--- config.mk ---
export PLATFORM = ihp-sg13g2
export DESIGN_NAME = mod_voice_scheduler
export DESIGN_NICKNAME = d
export VERILOG_FILES = /design/src/rtl/mod_voice_scheduler.sv
export SDC_FILE = /design/constraint.sdc
export NUM_CORES = 1
export LEC_CHECK = 0
export BUFFER_PORTS_ARGS = -buffer_cell sg13g2_buf_2
export CAP_MARGIN = 20
export CORE_MARGIN = 24
export CORE_UTILIZATION = 55
export CTS_CLUSTER_SIZE = 8
export DETAILED_ROUTE_END_ITERATION = 6
export GPL_TIMING_DRIVEN = 0
export PLACE_DENSITY = 0.76
export RECOVER_POWER = 50
export SKIP_LAST_GASP = 1
export SYNTH_ARGS = -nofsm -noshare
export SYNTH_HDL_FRONTEND = slang
export SYNTH_SLANG_ARGS = --single-unit
--- constraint.sdc ---
create_clock -name i_clk -period 4.6 [get_ports i_clk]
set_input_delay 0.23 -clock i_clk [delete_from_list [all_inputs] [get_ports i_clk]]
set_output_delay 0.23 -clock i_clk [all_outputs]
set_load 0.005 [all_outputs]
--- src/rtl/mod_voice_scheduler.sv ---
// Voice scheduler: shares one sine source across NUM_VOICES voices, walking them once
// per sample tick and mixing the attenuated results into one saturated signed sample.
module mod_voice_scheduler #(
  parameter int unsigned NUM_VOICES   = 4,
  parameter int unsigned SINE_LATENCY = 1,
  parameter int unsigned MIX_SHIFT    = 2,
  localparam int unsigned IDX_W       = (NUM_VOICES > 1) ? $clog2(NUM_VOICES) : 1
) (
  input  logic                  i_clk,
  input  logic                  i_rst_n,
  input  logic                  i_sample_tick,
  input  logic [NUM_VOICES-1:0] i_voice_en,
  input  logic                  i_wr_en,
  input  logic [IDX_W-1:0]      i_wr_voice,
  input  logic [31:0]           i_wr_period,
  output logic [63:0]           o_src_time,
  output logic [31:0]           o_src_period,
  input  logic [31:0]           i_src_sine,
  output logic [31:0]           o_mix,
  output logic                  o_mix_valid,
  output logic                  o_busy,
  output logic                  o_overrun
);

  localparam int unsigned ACC_W  = 32 + $clog2(NUM_VOICES) + 1;
  localparam int unsigned WCNT_W = (SINE_LATENCY > 1) ? $clog2(SINE_LATENCY) : 1;

  typedef enum logic [1:0] {StIdle, StScan, StWait, StDone} state_t;

  state_t                    r_state, w_state_d;
  logic [IDX_W-1:0]          r_idx, w_idx_d;
  logic signed [ACC_W-1:0]   r_acc, w_acc_d;
  logic [WCNT_W-1:0]         r_wcnt, w_wcnt_d;
  logic [31:0]               r_period [NUM_VOICES];
  logic [63:0]               r_time   [NUM_VOICES];
  logic [63:0]               r_src_time;
  logic [31:0]               r_src_period;
  logic [31:0]               r_mix;
  logic                      r_mix_valid;
  logic                      r_overrun;

  logic                      w_last;
  logic                      w_voice_on;
  logic                      w_drive;
  logic                      w_adv;
  logic signed [31:0]        w_sine_sh;
  logic signed [ACC_W-1:0]   w_sine_ext;
  logic [63:0]               w_time_inc;
  logic [63:0]               w_time_nxt;
  logic [ACC_W-32:0]         w_acc_hi;
  logic [31:0]               w_mix_sat;

  assign w_last     = (r_idx == IDX_W'(NUM_VOICES - 1));
  assign w_voice_on = i_voice_en[r_idx] && (r_period[r_idx] != 32'd0);
  assign w_sine_sh  = $signed(i_src_sine) >>> MIX_SHIFT;
  assign w_sine_ext = {{(ACC_W-32){w_sine_sh[31]}}, w_sine_sh};
  assign w_time_inc = r_time[r_idx] + 64'd1;
  assign w_time_nxt = (w_time_inc == {32'd0, r_period[r_idx]}) ? 64'd0 : w_time_inc;

  always_comb begin
    w_state_d = r_state;
    w_idx_d   = r_idx;
    w_acc_d   = r_acc;
    w_wcnt_d  = r_wcnt;
    w_drive   = 1'b0;
    w_adv     = 1'b0;
    unique case (r_state)
      StIdle: begin
        if (i_sample_tick) begin
          w_idx_d   = '0;
          w_acc_d   = '0;
          w_state_d = StScan;
        end
      end
      StScan: begin
        if (w_voice_on) begin
          w_drive   = 1'b1;
          w_wcnt_d  = WCNT_W'(SINE_LATENCY - 1);
          w_state_d = StWait;
        end else if (w_last) begin
          w_state_d = StDone;
        end else begin
          w_idx_d = r_idx + IDX_W'(1);
        end
      end
      StWait: begin
        if (r_wcnt == '0) begin
          w_acc_d = r_acc + w_sine_ext;
          w_adv   = 1'b1;
          if (w_last) begin
            w_state_d = StDone;
          end else begin
            w_idx_d   = r_idx + IDX_W'(1);
            w_state_d = StScan;
          end
        end else begin
          w_wcnt_d = r_wcnt - WCNT_W'(1);
        end
      end
      StDone:  w_state_d = StIdle;
      default: w_state_d = StIdle;
    endcase
  end

  // Saturate the accumulator being entered into DONE so o_mix is valid alongside the pulse.
  assign w_acc_hi  = w_acc_d[ACC_W-1:31];
  assign w_mix_sat = ((&w_acc_hi) || !(|w_acc_hi)) ? w_acc_d[31:0] :
                     (w_acc_d[ACC_W-1] ? 32'h8000_0000 : 32'h7FFF_FFFF);

  always_ff @(posedge i_clk or negedge i_rst_n) begin
    if (!i_rst_n) begin
      r_state      <= StIdle;
      r_idx        <= '0;
      r_acc        <= '0;
      r_wcnt       <= '0;
      r_src_time   <= '0;
      r_src_period <= '0;
      r_mix        <= '0;
      r_mix_valid  <= 1'b0;
      r_overrun    <= 1'b0;
    end else begin
      r_state     <= w_state_d;
      r_idx       <= w_idx_d;
      r_acc       <= w_acc_d;
      r_wcnt      <= w_wcnt_d;
      r_mix_valid <= (w_state_d == StDone);
      if (w_state_d == StDone) begin
        r_mix <= w_mix_sat;
      end
      if (w_drive) begin
        r_src_time   <= r_time[r_idx];
        r_src_period <= r_period[r_idx];
      end
      if (i_sample_tick && (r_state != StIdle)) begin
        r_overrun <= 1'b1;
      end
    end
  end

  // A period write wins over the same-cycle time advance of that voice.
  always_ff @(posedge i_clk or negedge i_rst_n) begin
    if (!i_rst_n) begin
      for (int k = 0; k < NUM_VOICES; k++) begin
        r_period[k] <= '0;
        r_time[k]   <= '0;
      end
    end else begin
      for (int k = 0; k < NUM_VOICES; k++) begin
        if (i_wr_en && (32'(i_wr_voice) == k)) begin
          r_period[k] <= i_wr_period;
          r_time[k]   <= '0;
        end else if (w_adv && (32'(r_idx) == k)) begin
          r_time[k] <= w_time_nxt;
        end
      end
    end
  end

  assign o_src_time   = r_src_time;
  assign o_src_period = r_src_period;
  assign o_mix        = r_mix;
  assign o_mix_valid  = r_mix_valid;
  assign o_busy       = (r_state != StIdle);
  assign o_overrun    = r_overrun;

endmodule

--- ihp-sg13g2_excerpts/config.mk ---
# Some lines of ihp-sg13g2/config.mk
# A value set with ?= is a default, which the design's own settings replace.
export DONT_USE_CELLS += \
sg13g2_lgcp_1 \
sg13g2_sighold \
sg13g2_slgcp_1 \
sg13g2_dfrbp_2
export CORE_MARGIN ?= 17.5
export PLACE_DENSITY ?= 0.65
export MIN_ROUTING_LAYER    ?= Metal2
export MAX_ROUTING_LAYER    ?= Metal5
--- ihp-sg13g2_excerpts/tech.lef ---
# Some lines of ihp-sg13g2/lef/sg13g2_tech.lef
LAYER Metal2
  TYPE ROUTING ;
  DIRECTION VERTICAL ;
  PITCH 0.48 ;
  WIDTH 0.20 ;
END Metal2
LAYER Metal3
  TYPE ROUTING ;
  DIRECTION HORIZONTAL ;
  PITCH 0.42 ;
  WIDTH 0.20 ;
END Metal3
LAYER Metal4
  TYPE ROUTING ;
  DIRECTION VERTICAL ;
  PITCH 0.48 ;
  WIDTH 0.20 ;
END Metal4
LAYER Metal5
  TYPE ROUTING ;
  DIRECTION HORIZONTAL ;
  PITCH 0.42 ;
  WIDTH 0.20 ;
END Metal5
# Some lines of ihp-sg13g2/lef/sg13g2_stdcell.lef
SITE CoreSite
  CLASS CORE ;
  SIZE 0.48 BY 3.78 ;
END CoreSite
--- ihp-sg13g2_excerpts/setRC.tcl ---
# Some lines of ihp-sg13g2/setRC.tcl
# Resistance in kohm and capacitance in pF, per um of wire. Final timing uses extracted values instead.
set_layer_rc -layer Metal2 -resistance 2.53519E-03 -capacitance 1.69121E-04
set_layer_rc -layer Metal3 -resistance 1.54329E-03 -capacitance 1.82832E-04
set_layer_rc -layer Metal4 -resistance 6.31424E-04 -capacitance 1.66454E-04
set_layer_rc -layer Metal5 -resistance 6.84051E-04 -capacitance 8.57431E-05
set_wire_rc -signal -resistance 2.07259E-03 -capacitance 1.73072E-04
set_wire_rc -clock -resistance 2.48603E-03 -capacitance 1.44812E-04
--- ihp-sg13g2_excerpts/cells.lib ---
/* Parts of the Liberty data used for synthesis and timing (excerpt, values as in the source).
   Cells: for some kinds of gate, the type with the most total area after synthesis of the first
   run. It also covers part of the worst setup path after synthesis of the first run. Delay tables
   are given for some arcs of that path, cut to the rows and columns near its slews and loads. Where
   several tables fit an arc's edges, the slowest sets its delay; tables that set no delay on this
   path are left out. The other tables are samples, cut to their first index points. Other cells,
   attributes and tables are omitted. */
/* ihp-sg13g2/lib/sg13g2_stdcell_typ_1p20V_25C.lib */
library (sg13g2_stdcell_typ_1p20V_25C) {
  delay_model : table_lookup;
  capacitive_load_unit (1,pf);
  leakage_power_unit : "1pW";
  time_unit : "1ns";
  voltage_unit : "1V";
  input_threshold_pct_fall : 50;
  input_threshold_pct_rise : 50;
  nom_temperature : 25;
  nom_voltage : 1.2;
  output_threshold_pct_fall : 50;
  output_threshold_pct_rise : 50;
  slew_lower_threshold_pct_fall : 20;
  slew_lower_threshold_pct_rise : 20;
  slew_upper_threshold_pct_fall : 80;
  slew_upper_threshold_pct_rise : 80;
  operating_conditions (sg13g2_stdcell_typ_1p20V_25C) {
    process : 1;
    temperature : 25;
    voltage : 1.2;
  }
  lu_table_template (TIMING_DELAY_7x7ds1) {
    variable_1 : input_net_transition;
    variable_2 : total_output_net_capacitance;
  }
  power_lut_template (passive_POWER_7x1ds1) {
    variable_1 : input_transition_time;
  }
  cell (sg13g2_a21o_1) {
    area : 12.7008;
    cell_leakage_power : 158.296;
    pin (X) {
      direction : "output";
      function : "((A1*A2)+B1)";
    }
    pin (A1) {
      direction : "input";
      capacitance : 0.00271758;
    }
    pin (A2) {
      direction : "input";
      capacitance : 0.00280734;
    }
    pin (B1) {
      direction : "input";
      capacitance : 0.00263163;
    }
  }
  cell (sg13g2_buf_4) {
    area : 14.5152;
    pin (X) {
      direction : "output";
      function : "A";
      timing () {
        related_pin : "A";
        timing_sense : positive_unate;
        timing_type : combinational;
        cell_rise (TIMING_DELAY_7x7ds1) {
          index_1 ("0.0186, 0.0966, 0.174");
          index_2 ("0.001, 0.0936");
          values ( \
            "0.0708627, 0.146472", \
            "0.112562, 0.189354", \
            "0.142069, 0.221334" \
          );
        }
      }
    }
    pin (A) {
      direction : "input";
      capacitance : 0.00370215;
    }
  }
  cell (sg13g2_dfrbpq_1) {
    area : 48.9888;
    cell_leakage_power : 510.516;
    pin (Q) {
      direction : "output";
      function : "IQ";
      timing () {
        related_pin : "CLK";
        timing_sense : non_unate;
        timing_type : rising_edge;
        cell_rise (TIMING_DELAY_7x7ds1) {
          index_1 ("0.0186, 0.0966");
          index_2 ("0.001, 0.0234");
          values ( \
            "0.156312, 0.221556", \
            "0.193883, 0.259702" \
          );
        }
      }
    }
    pin (CLK) {
      direction : "input";
      capacitance : 0.00276968;
      internal_power () {
        rise_power (passive_POWER_7x1ds1) {
          index_1 ("0.0186, 0.0966, 0.174");
          values ( \
            "0.0110468, 0.0106605, 0.0106869" \
          );
        }
      }
    }
    pin (D) {
      direction : "input";
      capacitance : 0.00141962;
    }
    pin (RESET_B) {
      direction : "input";
      capacitance : 0.00508666;
    }
    ff (IQ,IQN) {
      clear : "RESET_B'";
      clocked_on : "CLK";
      next_state : "D";
    }
  }
  cell (sg13g2_mux2_1) {
    area : 18.144;
    cell_leakage_power : 246.339;
    pin (X) {
      direction : "output";
      function : "(!S*A0)+(S*A1)";
    }
    pin (A0) {
      direction : "input";
      capacitance : 0.00278055;
    }
    pin (A1) {
      direction : "input";
      capacitance : 0.00288461;
    }
    pin (S) {
      direction : "input";
      capacitance : 0.00505031;
    }
  }
  cell (sg13g2_mux4_1) {
    area : 38.1024;
    pin (X) {
      direction : "output";
      function : "(A0*(!S0*!S1))+(A1*(S0*!S1))+(A2*(!S0*S1))+(A3*(S0*S1))";
      timing () {
        related_pin : "S0";
        timing_sense : negative_unate;
        timing_type : combinational;
        when : "(A2 * !A3 * S1)";
        cell_fall (TIMING_DELAY_7x7ds1) {
          index_1 ("0.0966, 0.174, 0.3294, 0.6408");
          index_2 ("0.001, 0.0234, 0.039");
          values ( \
            "0.234428, 0.315231, 0.355565", \
            "0.259685, 0.3404, 0.380296", \
            "0.296848, 0.377372, 0.417106", \
            "0.352369, 0.433161, 0.472763" \
          );
        }
      }
    }
    pin (A0) {
      direction : "input";
      capacitance : 0.0027824;
    }
    pin (A1) {
      direction : "input";
      capacitance : 0.00275974;
    }
    pin (A2) {
      direction : "input";
      capacitance : 0.00278105;
    }
    pin (A3) {
      direction : "input";
      capacitance : 0.00284281;
    }
    pin (S0) {
      direction : "input";
      capacitance : 0.00824878;
    }
    pin (S1) {
      direction : "input";
      capacitance : 0.00501805;
    }
  }
  cell (sg13g2_nand2_1) {
    area : 7.2576;
    cell_leakage_power : 81.2456;
    pin (Y) {
      direction : "output";
      function : "!(A*B)";
    }
    pin (A) {
      direction : "input";
      capacitance : 0.00288593;
    }
    pin (B) {
      direction : "input";
      capacitance : 0.00297812;
    }
  }
  cell (sg13g2_nor3_1) {
    area : 9.072;
    pin (Y) {
      direction : "output";
      function : "!(A+B+C)";
      timing () {
        related_pin : "B";
        timing_sense : negative_unate;
        timing_type : combinational;
        cell_fall (TIMING_DELAY_7x7ds1) {
          index_1 ("0.0186, 0.0966");
          index_2 ("0.001, 0.0234, 0.039");
          values ( \
            "0.0273602, 0.0768107, 0.110157", \
            "0.0555303, 0.123415, 0.159222" \
          );
        }
      }
    }
    pin (A) {
      direction : "input";
      capacitance : 0.00301098;
    }
    pin (B) {
      direction : "input";
      capacitance : 0.00302226;
    }
    pin (C) {
      direction : "input";
      capacitance : 0.00289876;
    }
  }
  cell (sg13g2_o21ai_1) {
    area : 9.072;
    cell_leakage_power : 126.64;
    pin (Y) {
      direction : "output";
      function : "!((A1+A2)*B1)";
    }
    pin (A1) {
      direction : "input";
      capacitance : 0.00337155;
    }
    pin (A2) {
      direction : "input";
      capacitance : 0.0033406;
    }
    pin (B1) {
      direction : "input";
      capacitance : 0.00320963;
    }
  }
  cell (sg13g2_xor2_1) {
    area : 14.5152;
    pin (X) {
      direction : "output";
      function : "(A^B)";
      timing () {
        related_pin : "A";
        timing_sense : positive_unate;
        timing_type : combinational;
        when : "!B";
        cell_fall (TIMING_DELAY_7x7ds1) {
          index_1 ("0.0186, 0.0966");
          index_2 ("0.001, 0.0234");
          values ( \
            "0.0876569, 0.14919", \
            "0.116582, 0.179129" \
          );
        }
      }
    }
    pin (A) {
      direction : "input";
      capacitance : 0.00574527;
    }
    pin (B) {
      direction : "input";
      capacitance : 0.00513561;
    }
  }
}
# Use of the excerpt's cells after synthesis of the first run
# synth_cells_by_type
cell,count,area_um2
dfrbpq_1,553,27090.8
mux2_1,227,4118.7
mux4_1,97,3695.9
o21ai_1,237,2150.1
nand2_1,284,2061.2
a21o_1,142,1803.5
nor3_1,144,1306.4
xor2_1,54,783.8
buf_4,10,145.2
other types (27),764,7550.0
all cells,2512,50705.5

# Worst setup path after synthesis of the first run, arc by arc
# No wires, ideal clock.
# synth_path_start
path_type,reg-to-reg
launch_clock_arrival_ns,0.0000
# synth_path_arcs
cell,arc,edges,in_slew_ns,fanout,load_pF,arc_delay_ns,out_arrival_ns
dfrbpq_1,CLK -> Q,rise -> rise,0.0000,1,0.0173,0.1948,0.1948
buf_16,A -> X,rise -> rise,0.0798,5,0.0567,0.0967,0.2915
buf_16,A -> X,rise -> rise,0.0306,10,0.0972,0.0809,0.3724
buf_8,A -> X,rise -> rise,0.0383,10,0.0972,0.1032,0.4756
buf_8,A -> X,rise -> rise,0.0615,10,0.0923,0.1127,0.5883
buf_4,A -> X,rise -> rise,0.0598,10,0.0911,0.1671,0.7554
buf_2,A -> X,rise -> rise,0.1049,10,0.0911,0.2295,0.9849
buf_2,A -> X,rise -> rise,0.1938,10,0.0911,0.2574,1.2424
buf_2,A -> X,rise -> rise,0.1944,10,0.0768,0.2376,1.4800
buf_2,A -> X,rise -> rise,0.1656,10,0.0983,0.2597,1.7397
mux4_1,S0 -> X,rise -> fall,0.2086,3,0.0114,0.3055,2.0452
xor2_1,A -> X,fall -> fall,0.0665,1,0.0030,0.1110,2.1562
nor4_1,B -> Y,fall -> rise,0.0665,1,0.0031,0.1514,2.3076
nand2_1,B -> Y,rise -> fall,0.1189,1,0.0030,0.0734,2.3811
nor4_1,C -> Y,fall -> rise,0.0410,1,0.0031,0.1298,2.5109
nand4_1,D -> Y,rise -> fall,0.1170,1,0.0030,0.1302,2.6411
nor3_1,A -> Y,fall -> rise,0.0778,1,0.0031,0.1151,2.7562
nand4_1,D -> Y,rise -> fall,0.0898,1,0.0054,0.1417,2.8979
nor4_2,D -> Y,fall -> rise,0.1022,2,0.0174,0.1881,3.0860
buf_8,A -> X,rise -> rise,0.2106,10,0.1734,0.1980,3.2840
buf_16,A -> X,rise -> rise,0.1006,10,0.0301,0.1007,3.3847
nor3_1,B -> Y,rise -> fall,0.0253,1,0.0026,0.0333,3.4180
a21o_1,B1 -> X,fall -> fall,0.0559,1,0.0014,0.1069,3.5249
# synth_capture
t_arrival_ns,3.5249
required_time_ns,4.4810
slack_ns,0.9560

==> impl_metrics.toml, run 1 <==
[layout]
fin_cells = 3046
antenna_cells = 0
regArea_mm2 = 0.0271
nets = 3110
multi_input_area_mm2 = 0.0207
fillerInstances = 4094
layout-drive-gt1-share = 0.0801
area_growth_pct = 16.4

[yosys]
yosysWarningCount = 1
synth_top_cells_by_area = "dfrbpq_1, mux2_1, mux4_1"
syn-num-nets = 2586
ys_types = 36
synthCells = 2512
netlist_top_cells_count = "dfrbpq_1, nand2_1, o21ai_1"
yosys_register_bits = 553
synth_seq_area_share = 0.534
synthFlopType = "dfrbpq_1"
synth_top_area_frac = 0.534
syn_avg_cell_area_um2 = 20.2
synth_area_mm2 = 0.0507
synth_top_cell_by_area = "dfrbpq_1"
synth_most_common_cell = "dfrbpq_1"

[placement]
place_hpwl_um = 92800
io_buffers = 179
gp_congestion = 0.559
dp.cells = 2932

[sta]
worst_clock_skew_ns = 0.0147
slew_viol_final = 0
final-hold-violation-count = 0
period_share = 0.970
setup_viol = 0
fmaxAchievable_mhz = 224
period_needed_ns = 4.46
drv_fanout = 1
worst_pin_slew_ns = 0.357
relSlewSlack = 0.858
hold_ws_ns = 0.107
rsz0062_at_grt = "false"

[setup_path]
crit_start = "r_idx[1]$_DFFE_PN0P_"
crit_path_start_kind = "flip-flop"
r2r_slack_ns = 0.14
path_buf_inv = 22
worstPathRequired_ns = 4.80
r2r_start = "r_idx[1]$_DFFE_PN0P_"
crit_type = "reg -> reg"
crit_family = "buffers and inverters"
worst-path-max-fanout = 8
critical_path.max_stage_delay_ns = 0.34
critPathArrivalTime_ns = 4.67
crit_path_top_delay_cell = "nand4_1"
cp-end-kind = "flip-flop"

[detailed_routing]
wirelength_metal2_um = 57300
ant_nets = 0
wirelength_um = 121000
wl_metal4_um = 5850
wl_per_cell_um = 39.7
drt_iter0_markers = 1703
routed_via_density = 7.25
vias = 22100
top_layer_used = "Metal5"
dr_wl_metal3_um = 57100
drt_first_pass_iters = 5
post-route-drc-count = 0

[clock_tree]
clk_pin_slew_ns = 0.03
cts_sinks = 553
clock_path_buffers = 3
root_buffer = "buf_16"
cts_hold_buf = 0
clkLatencyLatePin_ns = 0.34
cts_tree = "done"
numCtsBuffers = 87
htreeDepth = 4

[power]
p_leak_nw = 2430
ir_drop_uv = 7500
cellPowerDensity_mw_per_mm2 = 281

[global_route]
grt_max_degree = 17
grt_usage = 0.125
overflow = 0
grt_pass1_vias = 22100
antenna_found_initial = 0
grt_pass1_wl_um = 176000

[floorplan]
tap_cells = 0
initial_core_util = 0.560
core_area_mm2 = 0.0906
die_area_mm2 = 0.124
io_pins = 205
num_rows = 79
die_y_um = 352
die_width_um = 352

[worst_hold_path]
min_from = "i_wr_period[14]"
hold_class = "in -> reg"

[run]
cap_violations = 0

[outcome]
violations = "fanout limit"
outcome = "finished, violations left"
cell type report:
cell class / count / area share
plain buffers: 252 / 0.0455
clock buffers: 98 / 0.0753
clock inverters: 1 / 0.0000922
inverters: 71 / 0.00655
multi-input cells: 1634 / 0.351
flip-flops and latches: 553 / 0.459
repair buffers: 437 / 0.0627
metal layers:
| layer | vias to the layer above | track usage |
|---|---|---|
| Metal1 | 10400 | - |
| Metal2 | 10700 | 0.288 |
| Metal3 | 894 | 0.212 |
| Metal4 | 21 | 0.00374 |
| Metal5 | - | 0.00277 |
sequential cells by signal, summed over array words and instances, names as in the netlist:
register	cells
o_overrun	1
o_src_time	64
r_time	256
o_mix	32
o_src_period	32
r_acc	35
r_state	2
o_mix_valid	1
r_idx	2
r_period	128
layout by cell type (no fill, tap or decap), types with 67 or more instances in the layout:
cell type	n
a21o_1	142
buf_1	556
buf_16	118
buf_2	72
dfrbpq_1	552
inv_1	72
mux2_1	227
mux4_1	97
nand2_1	284
nor2_1	67
nor3_1	143
o21ai_1	237
xnor2_1	71
stage by stage:
stage	setup WS, ns	setup TNS [ns]	util	power, W	cell area, um2
2_1_floorplan	0.956	0	-	0.0104	50700
3_3_place_gp	-2.34	-1243.45	0.578	0.0117	52300
3_5_place_dp	-4.40	-1290.35	0.597	0.0119	54100
4_1_cts	0.00136	0	0.652	0.0166	59000
5_1_grt	0.00110	0	0.652	0.0171	59000
6_report	0.137	0	0.652	0.0166	59000
report_power, final:
group / internal [W] / total [W] / switching, W
logic: 0.00208 / 0.00434 / 0.00226
clock network: 0.00309 / 0.00462 / 0.00152
registers: 0.00744 / 0.00766 / 0.000222
total: 0.0126 / 0.0166 / 0.00400
repair_timing:
action | 4_1_cts | 5_1_grt
pin swaps | 6 | 10
gates resized for setup | 81 | 20
endpoints found under the setup margin | 389 | 190
setup buffers | 9 | 8
cells by family (layout without fill, tap and decap cells):
logic type,after synthesis,after routing,synth area share
compound gates,475,475,0.0978
xor+xnor,125,125,0.0358
buf+inv,325,859,0.0576
flops,553,553,0.534
mux,324,324,0.154
simple gates,710,710,0.120
worst paths after layout:
path                                                      to  cells after the start
worst max register to register       r_time[131]$_DFFE_PN0P_                     32
worst min-delay path                r_period[14]$_DFFE_PN0P_                      2
max in group asynchronous       o_src_period[29]$_DFFE_PN0P_                      7
min in group asynchronous             r_time[58]$_DFFE_PN0P_                      3
worst min register to register       r_time[244]$_DFFE_PN0P_                      2
worst max-delay path                 r_time[131]$_DFFE_PN0P_                     32
No activity file was read; power rests on OpenSTA's default activity.
==> run 2, diff against run 1 <==
Settings changed: ABC_AREA set to 1, CTS_BUF_LIST set to sg13g2_buf_16.
==> run 2 against run 1 <==
Critical path type unchanged. The flow still finishes with violations (fanout limit). Sequential power rose by 5.1%. Clock power barely moved. Global-route usage rose by 1.3 points. Synthesized area fell by 1.0%. Combinational power fell by 15%. Cell area rose by 1.9%. Worst setup slack got worse by 0.075 ns. Critical path depth rose by 5. Sequential cell count did not move.
==> impl_metrics.toml, run 2 <==
[sta]
final-hold-violation-count = 0
period_needed_ns = 4.54
slew_viol_final = 0
tns_ns = 0
setup_viol = 0
fin_ws_ns = 0.0620
worst_pin_slew_ns = 0.475
hold_ws_ns = 0.117
worst_clock_skew_ns = 0.0235
rsz0062_at_grt = "true"
period_share = 0.987
relSlewSlack = 0.811
drv_fanout = 1
fmaxAchievable_mhz = 220

[power]
seqPwrFrac = 0.493
p_switching_w = 0.00416
power.share.clock = 0.282
comb_power_share = 0.225
cellPowerDensity_mw_per_mm2 = 271
p_leak_nw = 2280
sw_frac_of_total = 0.255
intPower_w = 0.0122
ir_drop_uv = 7590

[placement]
io_buffers = 201
place_hpwl_um = 101000
pre_cts_slack_ns = -2.51
gp_congestion = 0.533

[global_route]
grt_pass1_wl_um = 194000
overflow = 0
antenna_found_initial = 0
grt_pass1_vias = 25300
grt_max_degree = 17
grt_usage = 0.138

[layout]
antenna_cells = 0
largest_register_ffs = 256
nets = 3982
final_core_util = 0.667
top_register = "r_time"
layout-drive-gt1-share = 0.0972
area_growth_pct = 19.9
fillerInstances = 4320
mostFrequentLayoutCell = "nand2_1"
final_cell_mix = "nand2_1, buf_1, dfrbpq_1"

[setup_path]
worst-path-max-fanout = 8
crit_top_cell = "buf_2"
cp-end-kind = "flip-flop"
crit_path_top_delay_cell = "nand3_1"
critical_path.max_stage_delay_ns = 0.30
critPathArrivalTime_ns = 4.76
r2r_slack_ns = 0.06
crit_path_start_kind = "flip-flop"
crit_type = "reg -> reg"
worstPathRequired_ns = 4.83

[floorplan]
die_width_um = 350
initial_core_util = 0.557
die_area_mm2 = 0.123
io_pins = 205
core_area_mm2 = 0.0902
num_rows = 79
die_y_um = 350
tap_cells = 0

[detailed_routing]
drt_iter0_markers = 2218
vias = 26100
ant_nets = 0
wirelength_um = 133000
wl_per_cell_um = 34.0
post-route-drc-count = 0
routed_via_density = 6.66
drt_first_pass_iters = 5

[clock_tree]
root_buffer = "buf_16"
clk_pin_slew_ns = 0.03
cts_sinks = 553
numCtsBuffers = 87
clkLatencyLatePin_ns = 0.35
htreeDepth = 4
clock_path_buffers = 3
cts_hold_buf = 0
cts_tree = "done"

[yosys]
yosys_register_bits = 553
synth_seq_area_share = 0.540
synthCells = 3240
synth_top_cell_by_area = "dfrbpq_1"
syn_avg_cell_area_um2 = 15.5
synthFlopType = "dfrbpq_1"
ys_types = 34
synth_top_cells_by_area = "dfrbpq_1, nand2_1, o21ai_1"
yosysWarningCount = 1
synth_most_common_cell = "nand2_1"
synth_area_mm2 = 0.0502
synth_top_area_frac = 0.540
syn-num-nets = 3314
netlist_top_cells_count = "nand2_1, dfrbpq_1, nor2_1"

[outcome]
violations = "fanout limit"
outcome = "finished, violations left"

[worst_hold_path]
hold_class = "in -> reg"

[run]
cap_violations = 0
-- run 2: cell types whose count changed in the layout (fill, tap and decap cells not counted), sizes merged, moves of 137 or more --
cell	delta
mux2	-207
nand3	+172
inv	+183
nand2	+515
a21oi	+176
buf	+145
a21o	-137
nor2	+210
-- run 2: layer usage --
metal | routed length, um | GRT usage | up-vias
Metal4 | 11400 | 0.0146 | 60
Metal1 | - | - | 12400
Metal2 | 59800 | 0.315 | 12300
Metal5 | 836 | 0.00223 | -
Metal3 | 61300 | 0.230 | 1392
-- run 2: final timing paths --
check                                            to             startpoint  cells past startpoint
setup / recovery             r_time[24]$_DFFE_PN0P_   r_idx[0]$_DFFE_PN0P_                     37
hold / removal             r_period[56]$_DFFE_PN0P_        i_wr_period[24]                      3
setup reg to reg             r_time[24]$_DFFE_PN0P_   r_idx[0]$_DFFE_PN0P_                     37
hold reg to reg               o_overrun$_DFFE_PN0P_  o_overrun$_DFFE_PN0P_                      1
max in group asynchronous  r_period[17]$_DFFE_PN0P_                i_rst_n                      7
min in group asynchronous       r_acc[34]$_DFF_PN0_                i_rst_n                      3
-- run 2: what timing repair did --
action / in CTS / in global routing
setup endpoints to repair: 355 / 226
gates resized for setup: 130 / 58
pin swaps: 50 / 60
setup buffers: 52 / 62
-- run 2: cell families (layout without fill, tap and decap cells) --
logic type | count (synthesis) | after routing | share of synthesized area
compound gates | 589 | 589 | 0.112
xor+xnor | 88 | 88 | 0.0255
buf+inv | 509 | 1187 | 0.0775
flops | 553 | 553 | 0.540
mux | 20 | 20 | 0.00723
simple gates | 1481 | 1481 | 0.238
-- run 2: critical path: cells and delay by family, from the launching register on --
family	cells	cell delay, ns
AO/OA/AOI/OAI	2	0.19
AND/OR/NAND/NOR	12	1.56
buffers and inverters	22	2.27
flip-flops	1	0.21
XOR/XNOR	1	0.17
-- run 2: final cells by class --
cell class | instances | area, um2 | area share
buffer | 250 | 2490 | 0.0415
clock buffer | 98 | 4450 | 0.0739
clock inverter | 1 | 5.44 | 0.0000905
inverter | 254 | 1410 | 0.0235
multi-input combinational | 2178 | 19400 | 0.322
sequential | 553 | 27100 | 0.450
timing repair buffer | 584 | 5350 | 0.0889
-- run 2: metrics by stage --
step | total power, W | instances | area (um2)
after global placement | 0.0114 | 3441 | 52000
after global routing | 0.0169 | 3918 | 60200
final | 0.0163 | 3918 | 60200
after floorplan | 0.00981 | 3240 | 50200
after detailed placement | 0.0115 | 3710 | 54000
after CTS | 0.0163 | 3857 | 59400
-- run 2: power by group through the flow --
stage / registers (W) / logic (W) / clock network, W
5_1_grt: 0.00811 / 0.00403 / 0.00477
3_5_place_dp: 0.00809 / 0.00346 / 0
6_report: 0.00805 / 0.00367 / 0.00461
4_1_cts: 0.00805 / 0.00365 / 0.00459
2_1_floorplan: 0.00803 / 0.00178 / 0
3_3_place_gp: 0.00822 / 0.00316 / 0
==> run 3, diff against run 2 <==
Settings changed: CORE_UTILIZATION 55 to 60, PLACE_DENSITY 0.76 to 0.82.
==> run 3 against run 2 <==
The run still ends with fanout limit unresolved. Largest power group unchanged. Final cell count rose by 0.18%. Largest cell class unchanged. First-iteration DRC count rose by 11%. Clock power barely moved. Highest routed layer unchanged.
==> impl_metrics.toml, run 3 (synthesis results as in run 2) <==
[outcome]
outcome = "finished, violations left"
violations = "fanout limit"

[layout]
multi_input_area_mm2 = 0.0193
mostFrequentLayoutCell = "nand2_1"
area_growth_pct = 20.0
layout-drive-gt1-share = 0.0950
nets = 3989
regArea_mm2 = 0.0271
final_cell_mix = "nand2_1, buf_1, dfrbpq_1"
fillerInstances = 3405
top_register = "r_time"
antenna_cells = 0
final_core_util = 0.735
largest_register_ffs = 256

[power]
ir_drop_uv = 8150
p_total_w = 0.0164
comb_power_share = 0.227
intPower_w = 0.0122
seqPwrFrac = 0.492
p_switching_w = 0.00424
power.share.clock = 0.282
cellPowerDensity_mw_per_mm2 = 272
p_leak_nw = 1820
sw_frac_of_total = 0.258

[sta]
setup_viol = 0
final-hold-violation-count = 0
worst_pin_slew_ns = 0.505
period_needed_ns = 4.55
relSlewSlack = 0.799
drv_fanout = 1
worst_clock_skew_ns = 0.00971
slew_viol_final = 0
fmaxAchievable_mhz = 220
period_share = 0.990
rsz0062_at_grt = "true"

[detailed_routing]
vias = 27300
drt_first_pass_iters = 5
wirelength_um = 138000
ant_nets = 0
routed_via_density = 6.95
drt_iter0_markers = 2469
wl_per_cell_um = 35.2
post-route-drc-count = 0

[floorplan]
die_width_um = 337
num_rows = 75
die_y_um = 337
io_pins = 205
core_area_mm2 = 0.0819
tap_cells = 0
initial_core_util = 0.613
die_area_mm2 = 0.114

[setup_path]
crit_path_top_delay_cell = "nand4_1"
crit_top_cell = "buf_8"
cp-end-kind = "flip-flop"
critPathArrivalTime_ns = 4.74
critical_path.max_stage_delay_ns = 0.24
crit_path_start_kind = "flip-flop"
crit_type = "reg -> reg"
worstPathRequired_ns = 4.79
worst-path-max-fanout = 8

[placement]
io_buffers = 201
gp_congestion = 0.536
place_hpwl_um = 103000

[clock_tree]
root_buffer = "buf_16"
numCtsBuffers = 87
cts_hold_buf = 0
clk_pin_slew_ns = 0.02
clock_path_buffers = 3
cts_tree = "done"
clkLatencyLatePin_ns = 0.33
cts_sinks = 553
htreeDepth = 4

[worst_hold_path]
hold_class = "in -> reg"

[global_route]
grt_pass1_vias = 26000
overflow = 0
grt_max_degree = 17
grt_usage = 0.153
antenna_found_initial = 0
grt_pass1_wl_um = 200000

[run]
cap_violations = 0
==> run 3: layout make-up <==
cell class / instances / share of cell area
Clock inverter: 1 / 0.0000904
Timing Repair Buffer: 593 / 0.0899
Sequential cell: 553 / 0.450
Multi-Input combinational cell: 2178 / 0.321
Clock buffer: 98 / 0.0738
Buffer: 248 / 0.0414
Inverter: 254 / 0.0235
==> run 3: power by group through the flow <==
| stage | sequential, W | combinational [W] | clock (W) |
|---|---|---|---|
| floorplan | 0.00803 | 0.00178 | 0 |
| global placement | 0.00822 | 0.00311 | 0 |
| detailed placement | 0.00811 | 0.00346 | 0 |
| CTS | 0.00806 | 0.00370 | 0.00458 |
| global route | 0.00813 | 0.00404 | 0.00475 |
| finish | 0.00807 | 0.00372 | 0.00462 |
==> run 3: timing repair <==
item | CTS | global route
endpoints found under the setup margin | 389 | 221
setup buffers | 66 | 57
pin swaps | 41 | 59
gates resized for setup | 147 | 54
==> run 3: per-layer routing <==
metal | routed length, um | track usage
Metal2 | 60900 | 0.355
Metal3 | 59200 | 0.236
Metal4 | 16400 | 0.0293
Metal5 | 1570 | 0.00444
==> run 3: critical path, delay by kind of cell (launching register included) <==
kind            cells  cell delay [ns]
buf+inv            21             2.16
simple gates       14             1.80
flops               1             0.23
xor+xnor            1             0.11
compound gates      1             0.07
==> run 3: final timing paths <==
path | from | slack, ns | endpoint | depth (start not counted)
worst min register to register | o_overrun$_DFFE_PN0P_ | 0.28 | o_overrun$_DFFE_PN0P_ | 1
max in group asynchronous | i_rst_n | 3.16 | r_time[222]$_DFFE_PN0P_ | 6
worst max-delay path | r_idx[1]$_DFFE_PN0P_ | 0.05 | r_time[95]$_DFFE_PN0P_ | 37
min in group asynchronous | i_rst_n | 0.53 | r_time[68]$_DFFE_PN0P_ | 3
worst min-delay path | i_wr_period[18] | 0.13 | r_period[18]$_DFFE_PN0P_ | 3
worst max register to register | r_idx[1]$_DFFE_PN0P_ | 0.05 | r_time[95]$_DFFE_PN0P_ | 37
==> run 3: metrics by stage <==
step | area (um2) | worst slack [ns] | hold WS (ns) | TNS, ns | cells
floorplan | 50200 | 0.951 | 0.268 | 0 | 3240
global placement | 52000 | -2.36 | 0.271 | -1344.32 | 3441
detailed placement | 54000 | -2.61 | 0.275 | -572.04 | 3710
CTS | 59600 | 0.00107 | 0.0741 | 0 | 3873
global route | 60200 | -0.203 | 0.0834 | -15.32 | 3925
finish | 60200 | 0.0468 | 0.131 | 0 | 3925
